File: config.mk
export PLATFORM = asap7
export DESIGN_NAME = lcd_sequencer
export DESIGN_NICKNAME = d
export VERILOG_FILES = /design/src/rtl/lcd_pkg.sv /design/src/rtl/lcd_init_rom.sv /design/src/rtl/lcd_sequencer.sv
export SDC_FILE = /design/constraint.sdc
export NUM_CORES = 1
export LEC_CHECK = 0
export ABC_AREA = 1
export BUFFER_PORTS_ARGS = -buffer_cell BUFx2_ASAP7_75t_R
export CORE_AREA = 1 1 12.2 9.1
export CORNER = WC
export CTS_CLUSTER_SIZE = 30
export DETAILED_ROUTE_END_ITERATION = 7
export DIE_AREA = 0 0 13.2 10.1
export GPL_ROUTABILITY_DRIVEN = 0
export PLACE_DENSITY = 0.95
export SLEW_MARGIN = 20
export SYNTH_ARGS = -nofsm -noshare
export SYNTH_HDL_FRONTEND = slang
export SYNTH_SLANG_ARGS = --single-unit
export TNS_END_PERCENT = 20
File: constraint.sdc
# times in ps, capacitances in fF
create_clock -name CLK -period 980 [get_ports CLK]
set_input_delay 245 -clock CLK [delete_from_list [all_inputs] [get_ports CLK]]
set_output_delay 245 -clock CLK [all_outputs]
set_load 2 [all_outputs]
File: src/rtl/lcd_pkg.sv
// Shared types, init table and timing helpers for the HD44780 4-bit sequencer.
package lcd_pkg;

    typedef enum logic [3:0] {
        ST_PWR_WAIT,
        ST_INIT_SEND,
        ST_INIT_WAIT,
        ST_GAP,
        ST_READY,
        ST_HI_SEND,
        ST_HI_WAIT,
        ST_LO_SEND,
        ST_LO_WAIT
    } state_t;

    typedef struct packed {
        logic [3:0]  nibble;
        logic [15:0] delay_us;
    } init_step_t;

    localparam int unsigned INIT_LEN   = 12;
    localparam int unsigned PWR_US     = 15000;
    localparam int unsigned HI_US      = 1;
    localparam int unsigned LO_US      = 40;
    localparam int unsigned LO_LONG_US = 1640;

    // Power-on 4-bit handshake, then function set 0x28, display on 0x0C,
    // clear 0x01 and entry mode 0x06, each byte as two nibbles.
    localparam init_step_t INIT_TABLE [INIT_LEN] = '{
        '{4'h3, 16'd4100},
        '{4'h3, 16'd100},
        '{4'h3, 16'd40},
        '{4'h2, 16'd40},
        '{4'h2, 16'd1},
        '{4'h8, 16'd40},
        '{4'h0, 16'd1},
        '{4'hC, 16'd40},
        '{4'h0, 16'd1},
        '{4'h1, 16'd1640},
        '{4'h0, 16'd1},
        '{4'h6, 16'd40}
    };

    // Microseconds to clock cycles, rounded up, never below one cycle.
    function automatic longint unsigned us_to_cycles(input longint unsigned freq,
                                                     input longint unsigned us);
        longint unsigned c;
        c = (freq * us + 64'd999_999) / 64'd1_000_000;
        if (c == 64'd0) c = 64'd1;
        return c;
    endfunction

endpackage

File: src/rtl/lcd_init_rom.sv
// Init step index -> nibble and post-nibble delay in cycles.
module lcd_init_rom
    import lcd_pkg::*;
#(
    parameter int unsigned FREQ    = 50_000_000,
    parameter int unsigned DELAY_W = 21
) (
    input  logic [3:0]         i_step,
    output logic [3:0]         o_nibble,
    output logic [DELAY_W-1:0] o_delay
);

    logic [DELAY_W-1:0] w_cycles [INIT_LEN];

    for (genvar g = 0; g < INIT_LEN; g++) begin : g_cycles
        assign w_cycles[g] = DELAY_W'(us_to_cycles(64'(FREQ), 64'(INIT_TABLE[g].delay_us)));
    end

    // Table lookup; out-of-range steps read as a harmless 1-cycle zero nibble.
    always_comb begin
        o_nibble = '0;
        o_delay  = DELAY_W'(1);
        if (i_step < 4'(INIT_LEN)) begin
            o_nibble = INIT_TABLE[i_step].nibble;
            o_delay  = w_cycles[i_step];
        end
    end

endmodule

File: src/rtl/lcd_sequencer.sv
// Power-on init and byte-write sequencer feeding the lcd_transfer nibble engine.
module lcd_sequencer
    import lcd_pkg::*;
#(
    parameter int unsigned FREQ    = 50_000_000,
    parameter int unsigned DELAY_W = 21
) (
    input  logic               CLK,
    input  logic               RST_N,
    input  logic               wr_valid,
    input  logic [7:0]         wr_data,
    input  logic               wr_rs,
    output logic               wr_ready,
    output logic               init_done,
    output logic               send_cmd,
    output logic [3:0]         cmd_nibble,
    output logic               cmd_rs,
    output logic [DELAY_W-1:0] cmd_delay,
    input  logic               cmd_done
);

    localparam logic [DELAY_W-1:0] PWR_LAST    = DELAY_W'(us_to_cycles(64'(FREQ), 64'(PWR_US)) - 64'd1);
    localparam logic [DELAY_W-1:0] HI_CYC      = DELAY_W'(us_to_cycles(64'(FREQ), 64'(HI_US)));
    localparam logic [DELAY_W-1:0] LO_CYC      = DELAY_W'(us_to_cycles(64'(FREQ), 64'(LO_US)));
    localparam logic [DELAY_W-1:0] LO_LONG_CYC = DELAY_W'(us_to_cycles(64'(FREQ), 64'(LO_LONG_US)));

    // The power-on wait is the longest delay; if it fits, every other one does.
    if (us_to_cycles(64'(FREQ), 64'(PWR_US)) >= (64'd1 << DELAY_W)) begin : g_delay_check
        $error("lcd_sequencer: DELAY_W too narrow for derived delays");
    end

    state_t             r_state, w_next;
    logic [DELAY_W-1:0] r_cnt, w_cnt;
    logic [3:0]         r_step, w_step;
    logic               r_init_done, w_set_done;
    logic [7:0]         r_byte;
    logic               r_byte_rs, w_capture;
    logic               r_send_cmd, w_load;
    logic [3:0]         r_nibble, w_nibble;
    logic               r_rs, w_rs;
    logic [DELAY_W-1:0] r_delay, w_delay;
    logic [3:0]         w_rom_nibble;
    logic [DELAY_W-1:0] w_rom_delay;

    lcd_init_rom #(
        .FREQ    (FREQ),
        .DELAY_W (DELAY_W)
    ) u_rom (
        .i_step   (r_step),
        .o_nibble (w_rom_nibble),
        .o_delay  (w_rom_delay)
    );

    // Next state plus the nibble/rs/delay to launch when entering a SEND state.
    // READY itself provides the one-cycle gap after the last init nibble and after
    // a low nibble, so a pending write launches exactly two cycles after cmd_done.
    always_comb begin
        w_next     = r_state;
        w_cnt      = r_cnt;
        w_step     = r_step;
        w_set_done = 1'b0;
        w_capture  = 1'b0;
        w_load     = 1'b0;
        w_nibble   = r_nibble;
        w_rs       = r_rs;
        w_delay    = r_delay;
        case (r_state)
            ST_PWR_WAIT: begin
                if (r_cnt == PWR_LAST) begin
                    w_next   = ST_INIT_SEND;
                    w_cnt    = '0;
                    w_load   = 1'b1;
                    w_nibble = w_rom_nibble;
                    w_rs     = 1'b0;
                    w_delay  = w_rom_delay;
                end else begin
                    w_cnt = r_cnt + 1'b1;
                end
            end
            ST_INIT_SEND: w_next = ST_INIT_WAIT;
            ST_INIT_WAIT: begin
                if (cmd_done) begin
                    if (r_step == 4'(INIT_LEN - 1)) begin
                        w_next     = ST_READY;
                        w_set_done = 1'b1;
                    end else begin
                        w_next = ST_GAP;
                        w_step = r_step + 4'd1;
                    end
                end
            end
            ST_GAP: begin
                w_load = 1'b1;
                if (!r_init_done) begin
                    w_next   = ST_INIT_SEND;
                    w_nibble = w_rom_nibble;
                    w_rs     = 1'b0;
                    w_delay  = w_rom_delay;
                end else begin
                    w_next   = ST_LO_SEND;
                    w_nibble = r_byte[3:0];
                    w_rs     = r_byte_rs;
                    w_delay  = (!r_byte_rs && r_byte <= 8'h03) ? LO_LONG_CYC : LO_CYC;
                end
            end
            ST_READY: begin
                if (wr_valid) begin
                    w_next    = ST_HI_SEND;
                    w_capture = 1'b1;
                    w_load    = 1'b1;
                    w_nibble  = wr_data[7:4];
                    w_rs      = wr_rs;
                    w_delay   = HI_CYC;
                end
            end
            ST_HI_SEND: w_next = ST_HI_WAIT;
            ST_HI_WAIT: if (cmd_done) w_next = ST_GAP;
            ST_LO_SEND: w_next = ST_LO_WAIT;
            ST_LO_WAIT: if (cmd_done) w_next = ST_READY;
            default:    w_next = ST_PWR_WAIT;
        endcase
    end

    // State, counters, captured byte and held command outputs.
    always_ff @(posedge CLK or negedge RST_N) begin
        if (!RST_N) begin
            r_state     <= ST_PWR_WAIT;
            r_cnt       <= '0;
            r_step      <= '0;
            r_init_done <= 1'b0;
            r_byte      <= '0;
            r_byte_rs   <= 1'b0;
            r_send_cmd  <= 1'b0;
            r_nibble    <= '0;
            r_rs        <= 1'b0;
            r_delay     <= '0;
        end else begin
            r_state    <= w_next;
            r_cnt      <= w_cnt;
            r_step     <= w_step;
            r_send_cmd <= w_load;
            if (w_set_done) r_init_done <= 1'b1;
            if (w_capture) begin
                r_byte    <= wr_data;
                r_byte_rs <= wr_rs;
            end
            if (w_load) begin
                r_nibble <= w_nibble;
                r_rs     <= w_rs;
                r_delay  <= w_delay;
            end
        end
    end

    assign wr_ready   = (r_state == ST_READY);
    assign init_done  = r_init_done;
    assign send_cmd   = r_send_cmd;
    assign cmd_nibble = r_nibble;
    assign cmd_rs     = r_rs;
    assign cmd_delay  = r_delay;

    // A launch is always a single-cycle pulse.
    a_send_pulse: assert property (@(posedge CLK) disable iff (!RST_N) r_send_cmd |=> !r_send_cmd);

endmodule

==> key figures, run 1 <==
Run status
  • Run status: finished, final reports clean

Drt
  • WL M4: 131 um
  • M3 WL post-DR: 497 um
  • Per-cell routed wire length: 1.80 um
  • Drt drc: 0
  • DR iter-0 viols: 86
  • Via density per instance: 6.69
  • Final ANT Viol Nets: 0
  • M2 wire length: 381 um
  • DRT Wirelength: 1030 um
  • Routed via count: 3826
  • 1st-pass router iterations: 3

Critical path
  • Crit path from: r_state[2]
  • Startpoint Class: flip-flop
  • CP arrival: 712 ps
  • CP Capture Type: flip-flop
  • WS Path Type: flip-flop to flip-flop
  • Worst endpoint required time: 1036 ps
  • Crit-path max FO: 19
  • Critical R2R Launch: r_state[2]

Min path
  • Hold_sp: cmd_delay[13]
  • Hold Crit Class: flip-flop to flip-flop

Job
  • Max-cap viol count: 0

Cells and area
  • Post-layout util: 0.717
  • Share of cells above drive strength 1: 0.226
  • Layout area overhead: 13.6%
  • Nets: 522
  • Diode count: 0
  • # fillers: 422

CTS
  • Htree depth: 3
  • Worst skew pair latency: 89 ps
  • TritonCTS Buffers: 9
  • Clock Sinks: 57
  • CTS Buffer Depth: 2
  • Post_cts resized: 0
  • Post-CTS Setup Inserts: 0
  • CTS Hold Bufs: 0
  • CTS clk-pin slew, worst paths: 33 ps
  • Clk root buf: BUFx4
  • CTS tree: built

Synthesis
  • Post-synthesis sequential area ratio: 0.393
  • Synth Instances: 420
  • Seq cells post-synth: 57
  • FFs w/ async S/R, synth: 1.00
  • Post-Syn Area: 55.0 um2
  • Largest cells by area after synthesis: DFFASRHQNx1, NOR2x1, NAND2x1
  • Synth Warn #: 1
  • Top cell type's share of synthesized area: 0.393
  • Commonest cells in the netlist: INVx1, DFFASRHQNx1, NOR2x1
  • Most numerous cell in the Yosys netlist: INVx1
  • Mean post-synth cell area: 0.131 um2
  • Synth area leader: DFFASRHQNx1
  • Top FF cell, synth: DFFASRHQNx1
  • Synth unique cells: 31

STA
  • Post-layout min period: 656 ps
  • RSZ-0062 raised after global routing: false
  • Final setup fails: 0
  • Setup Skew: 6.16 ps
  • Slew headroom: 0.342
  • Final hold vios: 0
  • Period Utilization, post-route: 0.669
  • Setup_tns: 0 ps
  • Fin. max-slew vios: 0
  • Worst-Margin Slew: 210 ps
  • Max Fclk: 1520 MHz

Place
  • Post-DP HPWL: 800 um
  • # port buffers: 35

Global route
  • Tot GR Track Use: 0.100
  • First-pass GRT wire length: 1730 um
  • Largest net degree at the start of global routing: 39
  • Grt ovf: 0
  • Vias in the first global route: 3508

Power
  • Pwr/cell area: 4660 mW/mm2
  • Leak Pwr: 580 nW
  • Peak supply drop: 2.29 mV

Floorplanning
  • Die Span Y: 10.1 um
  • Core area: 87.1 um2
  • Starting density of the core: 0.631
  • Total die area: 133 um2
  • Die Width: 13.2 um
  • Row cnt: 29
  • # IOs: 42
-- cells by family (layout without fill, tap and decap cells) --
family          Yosys count  count (layout)  share of synthesized area
flops                    57              57                      0.393
buf+inv                  86             119                     0.0833
xor+xnor                 11              11                     0.0321
other cells               2              63                    0.00159
compound gates           81              81                      0.163
simple gates            183             183                      0.327
-- critical path, cell delays in order, from the launching register on --
cell         delay, ps
DFFASRHQNx1        119
INVx2               46
NAND2x2             28
NOR2x2              55
NAND2x2             61
NAND2x1             35
INVx1               21
OAI21x1             55
BUFx2              126
NOR2x1              44
AOI21x1             25
-- placed cells by master, fill, tap and decap left out, types with 5 or more instances in the layout --
cell / n
BUFx2: 35
AOI21x1: 18
BUFx4: 9
TIELOx1: 6
NAND3x1: 11
AND3x1: 19
NOR2x1: 57
OA21x2: 21
NAND2x1: 46
TIEHIx1: 57
NAND2x2: 5
DFFASRHQNx1: 57
INVx1: 64
NOR3x1: 5
AND2x2: 17
OR3x1: 8
XOR2x2: 11
AO21x1: 15
AND4x1: 9
OAI21x1: 20
-- flip-flops by register name, indices dropped and copies added (netlist names) --
signal / cells
cmd_nibble: 4
init_done: 1
r_cnt: 21
cmd_delay: 12
r_state: 4
r_byte_rs: 1
send_cmd: 1
r_step: 4
cmd_rs: 1
r_byte: 8
-- final timing paths --
path,endpoint,slack (ps),depth (start not counted)
worst max-delay path,cmd_delay[10],324,10
worst min-delay path,cmd_delay[13],83,1
worst max register to register,cmd_delay[10],324,10
worst min register to register,cmd_delay[13],83,1
max in group asynchronous,cmd_delay[13],667,2
min in group asynchronous,r_state[2],156,1
-- final cells by class --
| cell class | instances | area [um2] | share of cell area |
|---|---|---|---|
| inverters | 66 | 2.92 | 0.0467 |
| well taps | 58 | 1.69 | 0.0271 |
| multi-input cells | 275 | 28.7 | 0.459 |
| clock inverters | 2 | 0.175 | 0.00280 |
| tie cells | 63 | 2.76 | 0.0441 |
| clock buffers | 14 | 1.88 | 0.0301 |
| repair buffers | 37 | 2.73 | 0.0437 |
| flip-flops and latches | 57 | 21.6 | 0.346 |
-- layer usage --
layer	track usage	share of wire	vias to the layer above
M4	0.0283	0.13	25
M6	0	0	0
M5	0.0203	0.019	0
M1	-	-	1441
M2	0.247	0.37	2045
M7	0	0	-
M3	0.195	0.48	315
-- power by group --
group | internal [mW] | switching, mW | total (mW)
Combinational | 0.0636 | 0.0856 | 0.150
Sequential | 0.0743 | 0.0177 | 0.0921
Clock | 0.0290 | 0.0203 | 0.0493
Total | 0.167 | 0.124 | 0.291
-- metrics by stage --
| step | worst slack [ps] | hold slack [ps] | cells | total power [mW] | cell area [um2] |
|---|---|---|---|---|---|
| finish | 324 | 82.7 | 572 | 0.291 | 62.4 |
| global route | 297 | 85.4 | 572 | 0.302 | 62.4 |
| CTS | 328 | 83.8 | 572 | 0.291 | 62.4 |
| detailed placement | 308 | 83.1 | 556 | 0.241 | 60.4 |
| global placement | 319 | 82.5 | 556 | 0.238 | 60.4 |
| floorplan | 472 | 78.9 | 481 | 0.220 | 57.6 |
Power figures use the tool's default switching activity.
==> inputs of run 2 (changes only) <==
Settings changed: CORE_AREA 1 1 12.2 9.1 to 1 1 12.6 9.4, DIE_AREA 0 0 13.2 10.1 to 0 0 13.6 10.4, PLACE_DENSITY 0.95 to 0.92.
Clock period 980 ps to 660 ps, I/O delays scaled along.
==> key figures, run 2 (same netlist as run 1, synthesis figures left out) <==
Drt
  • Per-cell routed wire length: 1.77 um
  • Drt drc: 0
  • DRT Wirelength: 1020 um
  • 1st-pass router iterations: 4
  • Final ANT Viol Nets: 0
  • Routed via count: 3827
  • DR iter-0 viols: 87
  • Via density per instance: 6.66

Cells and area
  • Max FFs per register: 21
  • Most flop-heavy register: r_cnt
  • Most frequent cells in the layout: INVx1, NOR2x1, DFFASRHQNx1, TIEHIx1, NAND2x1
  • Diode count: 0
  • Most common cell after layout, fill and taps aside: INVx1
  • Nets: 523
  • Layout area overhead: 13.9%
  • Share of cells above drive strength 1: 0.227
  • # fillers: 461

Floorplanning
  • Die Width: 13.6 um
  • Total die area: 141 um2
  • # IOs: 42
  • Row cnt: 30
  • Die Span Y: 10.4 um
  • Core area: 93.6 um2
  • Starting density of the core: 0.587

Min path
  • Worst Hold End: cmd_delay[12]
  • Hold_sp: cmd_delay[12]
  • Hold-critical path depth: 1
  • Hold Crit Class: flip-flop to flip-flop

Global route
  • First-pass GRT wire length: 1680 um
  • Largest net degree at the start of global routing: 45
  • Grt ovf: 0
  • Tot GR Track Use: 0.0931
  • Vias in the first global route: 3431

CTS
  • CTS clk-pin slew, worst paths: 30 ps
  • Clk root buf: BUFx4
  • Post-CTS Setup Inserts: 0
  • Post_cts resized: 0
  • Worst skew pair latency: 89 ps
  • CTS Buffer Depth: 2
  • CTS Hold Bufs: 0
  • CTS tree: built
  • Htree depth: 3
  • TritonCTS Buffers: 9
  • Clock Sinks: 57

STA
  • Setup Skew: 6.02 ps
  • Period Utilization, post-route: 0.851
  • Max Fclk: 1780 MHz
  • Final setup fails: 0
  • Slew headroom: 0.315
  • RSZ-0062 raised after global routing: false
  • Worst-Margin Slew: 219 ps
  • Setup WS post-layout: 98.5 ps
  • Fin. max-slew vios: 0
  • Final hold vios: 0
  • Post-layout min period: 562 ps
  • Setup_tns: 0 ps

Critical path
  • FF-to-FF End: cmd_delay[16]
  • Worst endpoint required time: 495 ps
  • WS Path Type: flip-flop to primary output
  • Crit-path max FO: 14
  • CP arrival: 397 ps
  • CP Capture Type: primary output
  • Reg2Reg Depth: 7
  • Startpoint Class: flip-flop
  • Flop-to-flop setup slack: 101 ps
  • Critical R2R Launch: r_cnt[13]

Place
  • # port buffers: 35
  • Pre-CTS setup slack: 107 ps
  • Post-DP HPWL: 783 um

Job
  • Max-cap viol count: 0

Run status
  • Run status: finished, final reports clean

Power
  • Pwr/cell area: 6870 mW/mm2
  • Peak supply drop: 2.07 mV
  • Leak Pwr: 582 nW
-- run 2: critical path: stages (launching register included) --
cell and delay, ps:
DFFASRHQNx1 145, NAND2x2 51, NOR2x2 56, BUFx2 53
-- run 2: routing by layer --
metal | routed length (um) | global-route usage | up-vias
M6 | 0 | 0 | 0
M5 | 27 | 0.0228 | 0
M1 | - | - | 1444
M4 | 166 | 0.0346 | 37
M2 | 366 | 0.242 | 2031
M3 | 457 | 0.162 | 315
M7 | 0 | 0 | -
-- run 2: report_power, final --
group | switching [mW] | internal [mW] | total (mW)
clock | 0.0281 | 0.0459 | 0.0740
combinational | 0.125 | 0.0944 | 0.220
sequential | 0.0258 | 0.110 | 0.136
total | 0.179 | 0.251 | 0.430
-- run 2: stage by stage --
| step | util | instance area [um2] | instances | total power, mW | hold slack (ps) |
|---|---|---|---|---|---|
| after floorplan | - | 57.6 | 481 | 0.326 | 78.9 |
| after detailed placement | 0.646 | 60.5 | 559 | 0.357 | 83.3 |
| after global placement | 0.646 | 60.5 | 559 | 0.353 | 82.7 |
| after CTS | 0.669 | 62.6 | 575 | 0.431 | 83.2 |
| final | 0.669 | 62.6 | 575 | 0.430 | 82.1 |
| after global routing | 0.669 | 62.6 | 575 | 0.447 | 86.3 |
-- run 2: worst max path at each step --
stage / endpoint / from
floorplan: cmd_rs / r_state[1]
global placement: cmd_delay[16] / r_state[2]
detailed placement: cmd_delay[16] / r_state[2]
CTS: wr_ready / r_state[3]
global route: cmd_delay[7] / r_state[2]
finish: wr_ready / r_state[3]
-- run 2: area by class of cell --
type,count,area (um2),area share
multi-input cells,275,28.7,0.458
flip-flops and latches,57,21.6,0.345
inverters,66,2.92,0.0466
repair buffers,38,2.80,0.0447
tie cells,63,2.76,0.0440
clock buffers,16,2.10,0.0335
well taps,60,1.75,0.0279
==> inputs of run 3 (changes only) <==
--- a/config.mk
+++ b/config.mk
@@ -9,3 +9,3 @@
 export BUFFER_PORTS_ARGS = -buffer_cell BUFx2_ASAP7_75t_R
-export CORE_AREA = 1 1 12.6 9.4
+export CORE_AREA = 0.8 0.8 12.4 9.2
 export CORNER = WC
@@ -13,5 +13,6 @@
 export DETAILED_ROUTE_END_ITERATION = 7
-export DIE_AREA = 0 0 13.6 10.4
+export DIE_AREA = 0 0 13.2 10
 export GPL_ROUTABILITY_DRIVEN = 0
 export PLACE_DENSITY = 0.92
+export RECOVER_POWER = 25
 export SLEW_MARGIN = 20
==> constraint.sdc (replaced) <==
# times in ps, capacitances in fF
create_clock -name CLK -period 660 [get_ports CLK]
set_input_delay 33 -clock CLK [delete_from_list [all_inputs] [get_ports CLK]]
set_output_delay 33 -clock CLK [all_outputs]
set_load 2 [all_outputs]
==> key figures, run 3 (same netlist as run 1, synthesis figures left out) <==
Critical path
  • Worst endpoint required time: 718 ps
  • Slowest stage delay, CP: 119 ps
  • CP Buf/Inv Count: 3
  • WS Path Type: flip-flop to flip-flop
  • Crit-path leading delay family: simple AND/OR/NAND/NOR gates
  • Critical R2R Launch: r_state[2]
  • FF-to-FF End: cmd_delay[10]
  • CP Cell Sequence: INVx2 -> NAND2x2 -> NOR2x2 -> NAND2x2 -> NAND2x1 -> INVx1 -> OAI21x1 -> BUFx5 -> NOR2x1 -> AOI21x1
  • CP arrival: 625 ps
  • CP Capture Type: flip-flop
  • CP most frequent cell: NAND2x2
  • Crit-path max FO: 20
  • CP max stage cell: DFFASRHQNx1
  • Reg2Reg Depth: 10
  • Flop-to-flop setup slack: 93 ps
  • Startpoint Class: flip-flop

STA
  • Final hold vios: 2
  • Final setup fails: 0
  • Setup_tns: 0 ps
  • Slew headroom: 0.308
  • Worst hold margin: -2.68 ps
  • Period Utilization, post-route: 0.859
  • Post-layout min period: 567 ps
  • RSZ-0062 raised after global routing: false
  • Setup Skew: 6.51 ps
  • Max Fclk: 1760 MHz
  • Setup WS post-layout: 92.7 ps
  • Fin. max-slew vios: 0
  • Worst-Margin Slew: 221 ps

CTS
  • Clk root buf: BUFx4
  • Clock Sinks: 57
  • Post-CTS Setup Inserts: 0
  • TritonCTS Buffers: 9
  • Worst skew pair latency: 91 ps
  • CTS Hold Bufs: 11
  • Htree depth: 3
  • CTS Buffer Depth: 2
  • CTS clk-pin slew, worst paths: 30 ps
  • Post_cts resized: 0
  • CTS tree: built

Global route
  • Vias in the first global route: 3516
  • Tot GR Track Use: 0.101
  • First-pass GRT wire length: 1690 um
  • Largest net degree at the start of global routing: 33
  • Grt ovf: 0

Cells and area
  • Diode count: 0
  • Fin area: 63.6 um2
  • Most frequent cells in the layout: INVx1, NOR2x1, DFFASRHQNx1, TIEHIx1, BUFx2
  • Most common cell after layout, fill and taps aside: INVx1
  • Layout area overhead: 15.8%
  • Share of cells above drive strength 1: 0.250
  • Nets: 539
  • Max FFs per register: 21
  • Most flop-heavy register: r_cnt
  • # fillers: 444

Power
  • Net Sw Frac: 0.425
  • Final Power: 0.427 mW
  • Internal cell power: 0.245 mW
  • Clock power frac: 0.159
  • Peak supply drop: 1.72 mV
  • Sw Pwr: 0.182 mW
  • Combinational fraction of design power: 0.520
  • Seq pwr share: 0.321
  • Pwr/cell area: 6720 mW/mm2
  • Leak Pwr: 593 nW

Floorplanning
  • Die Width: 13.2 um
  • Starting density of the core: 0.568
  • Die Span Y: 10 um
  • # IOs: 42
  • Total die area: 132 um2
  • Core area: 96.7 um2
  • Row cnt: 31

Min path
  • Hold Crit Class: input pin to async pin

Run status
  • Run status: finished with violations
  • Failing checks: negative hold slack

Drt
  • DR iter-0 viols: 87
  • 1st-pass router iterations: 4
  • Via density per instance: 6.55
  • Per-cell routed wire length: 1.75 um
  • Final ANT Viol Nets: 0
  • Drt drc: 0
  • Routed via count: 3885
  • DRT Wirelength: 1040 um

Place
  • DP Area: 60.6 um2
  • Post-DP HPWL: 791 um
  • Pre-CTS setup slack: 101 ps
  • # port buffers: 35

Job
  • Max-cap viol count: 0
[run 3: changes by cell type in the layout (fill, tap and decap cells not counted), sizes merged]
cell  previous run  this run
BUF             54        69
INV             66        67
[run 3: worst max path at each step]
stage                           from            end  slack [ps]  cells past startpoint
final                     r_state[2]  cmd_delay[10]          93                     10
after global routing      r_state[2]  cmd_delay[10]          75                     10
after CTS                 r_state[2]  cmd_delay[10]          97                     10
after detailed placement  r_state[2]  cmd_delay[10]         101                     10
after global placement    r_state[2]   cmd_delay[9]         116                     10
after floorplan           r_state[1]         cmd_rs         222                      9
[run 3: final cells by class]
cell class	count	area, um2	share of cell area
Clock inverter	1	0.0729	0.00115
Tie cell	63	2.76	0.0433
Tap cell	62	1.81	0.0284
Timing Repair Buffer	54	3.98	0.0626
Sequential cell	57	21.6	0.340
Clock buffer	15	1.79	0.0282
Multi-Input combinational cell	275	28.7	0.451
Inverter	66	2.92	0.0458
[run 3: stage by stage]
| stage | instances | utilization |
|---|---|---|
| final | 593 | 0.658 |
| after global routing | 593 | 0.658 |
| after CTS | 588 | 0.654 |
| after detailed placement | 561 | 0.626 |
| after global placement | 561 | 0.626 |
| after floorplan | 481 | - |
[run 3: power groups by stage]
| stage | Combinational (mW) | Sequential [mW] | Clock (mW) |
|---|---|---|---|
| final | 0.222 | 0.137 | 0.0679 |
| after global routing | 0.234 | 0.139 | 0.0709 |
| after CTS | 0.222 | 0.137 | 0.0682 |
| after detailed placement | 0.219 | 0.138 | 0 |
| after global placement | 0.216 | 0.137 | 0 |
| after floorplan | 0.197 | 0.129 | 0 |
[run 3: routing by layer]
layer,GRT usage,wire length (um),vias to the layer above,share of wire
M1,-,-,1475,-
M2,0.247,369,2063,0.35
M3,0.188,495,316,0.48
M4,0.0297,149,31,0.14
M5,0.0293,25,0,0.024
M6,0,0,0,0
M7,0,0,-,0
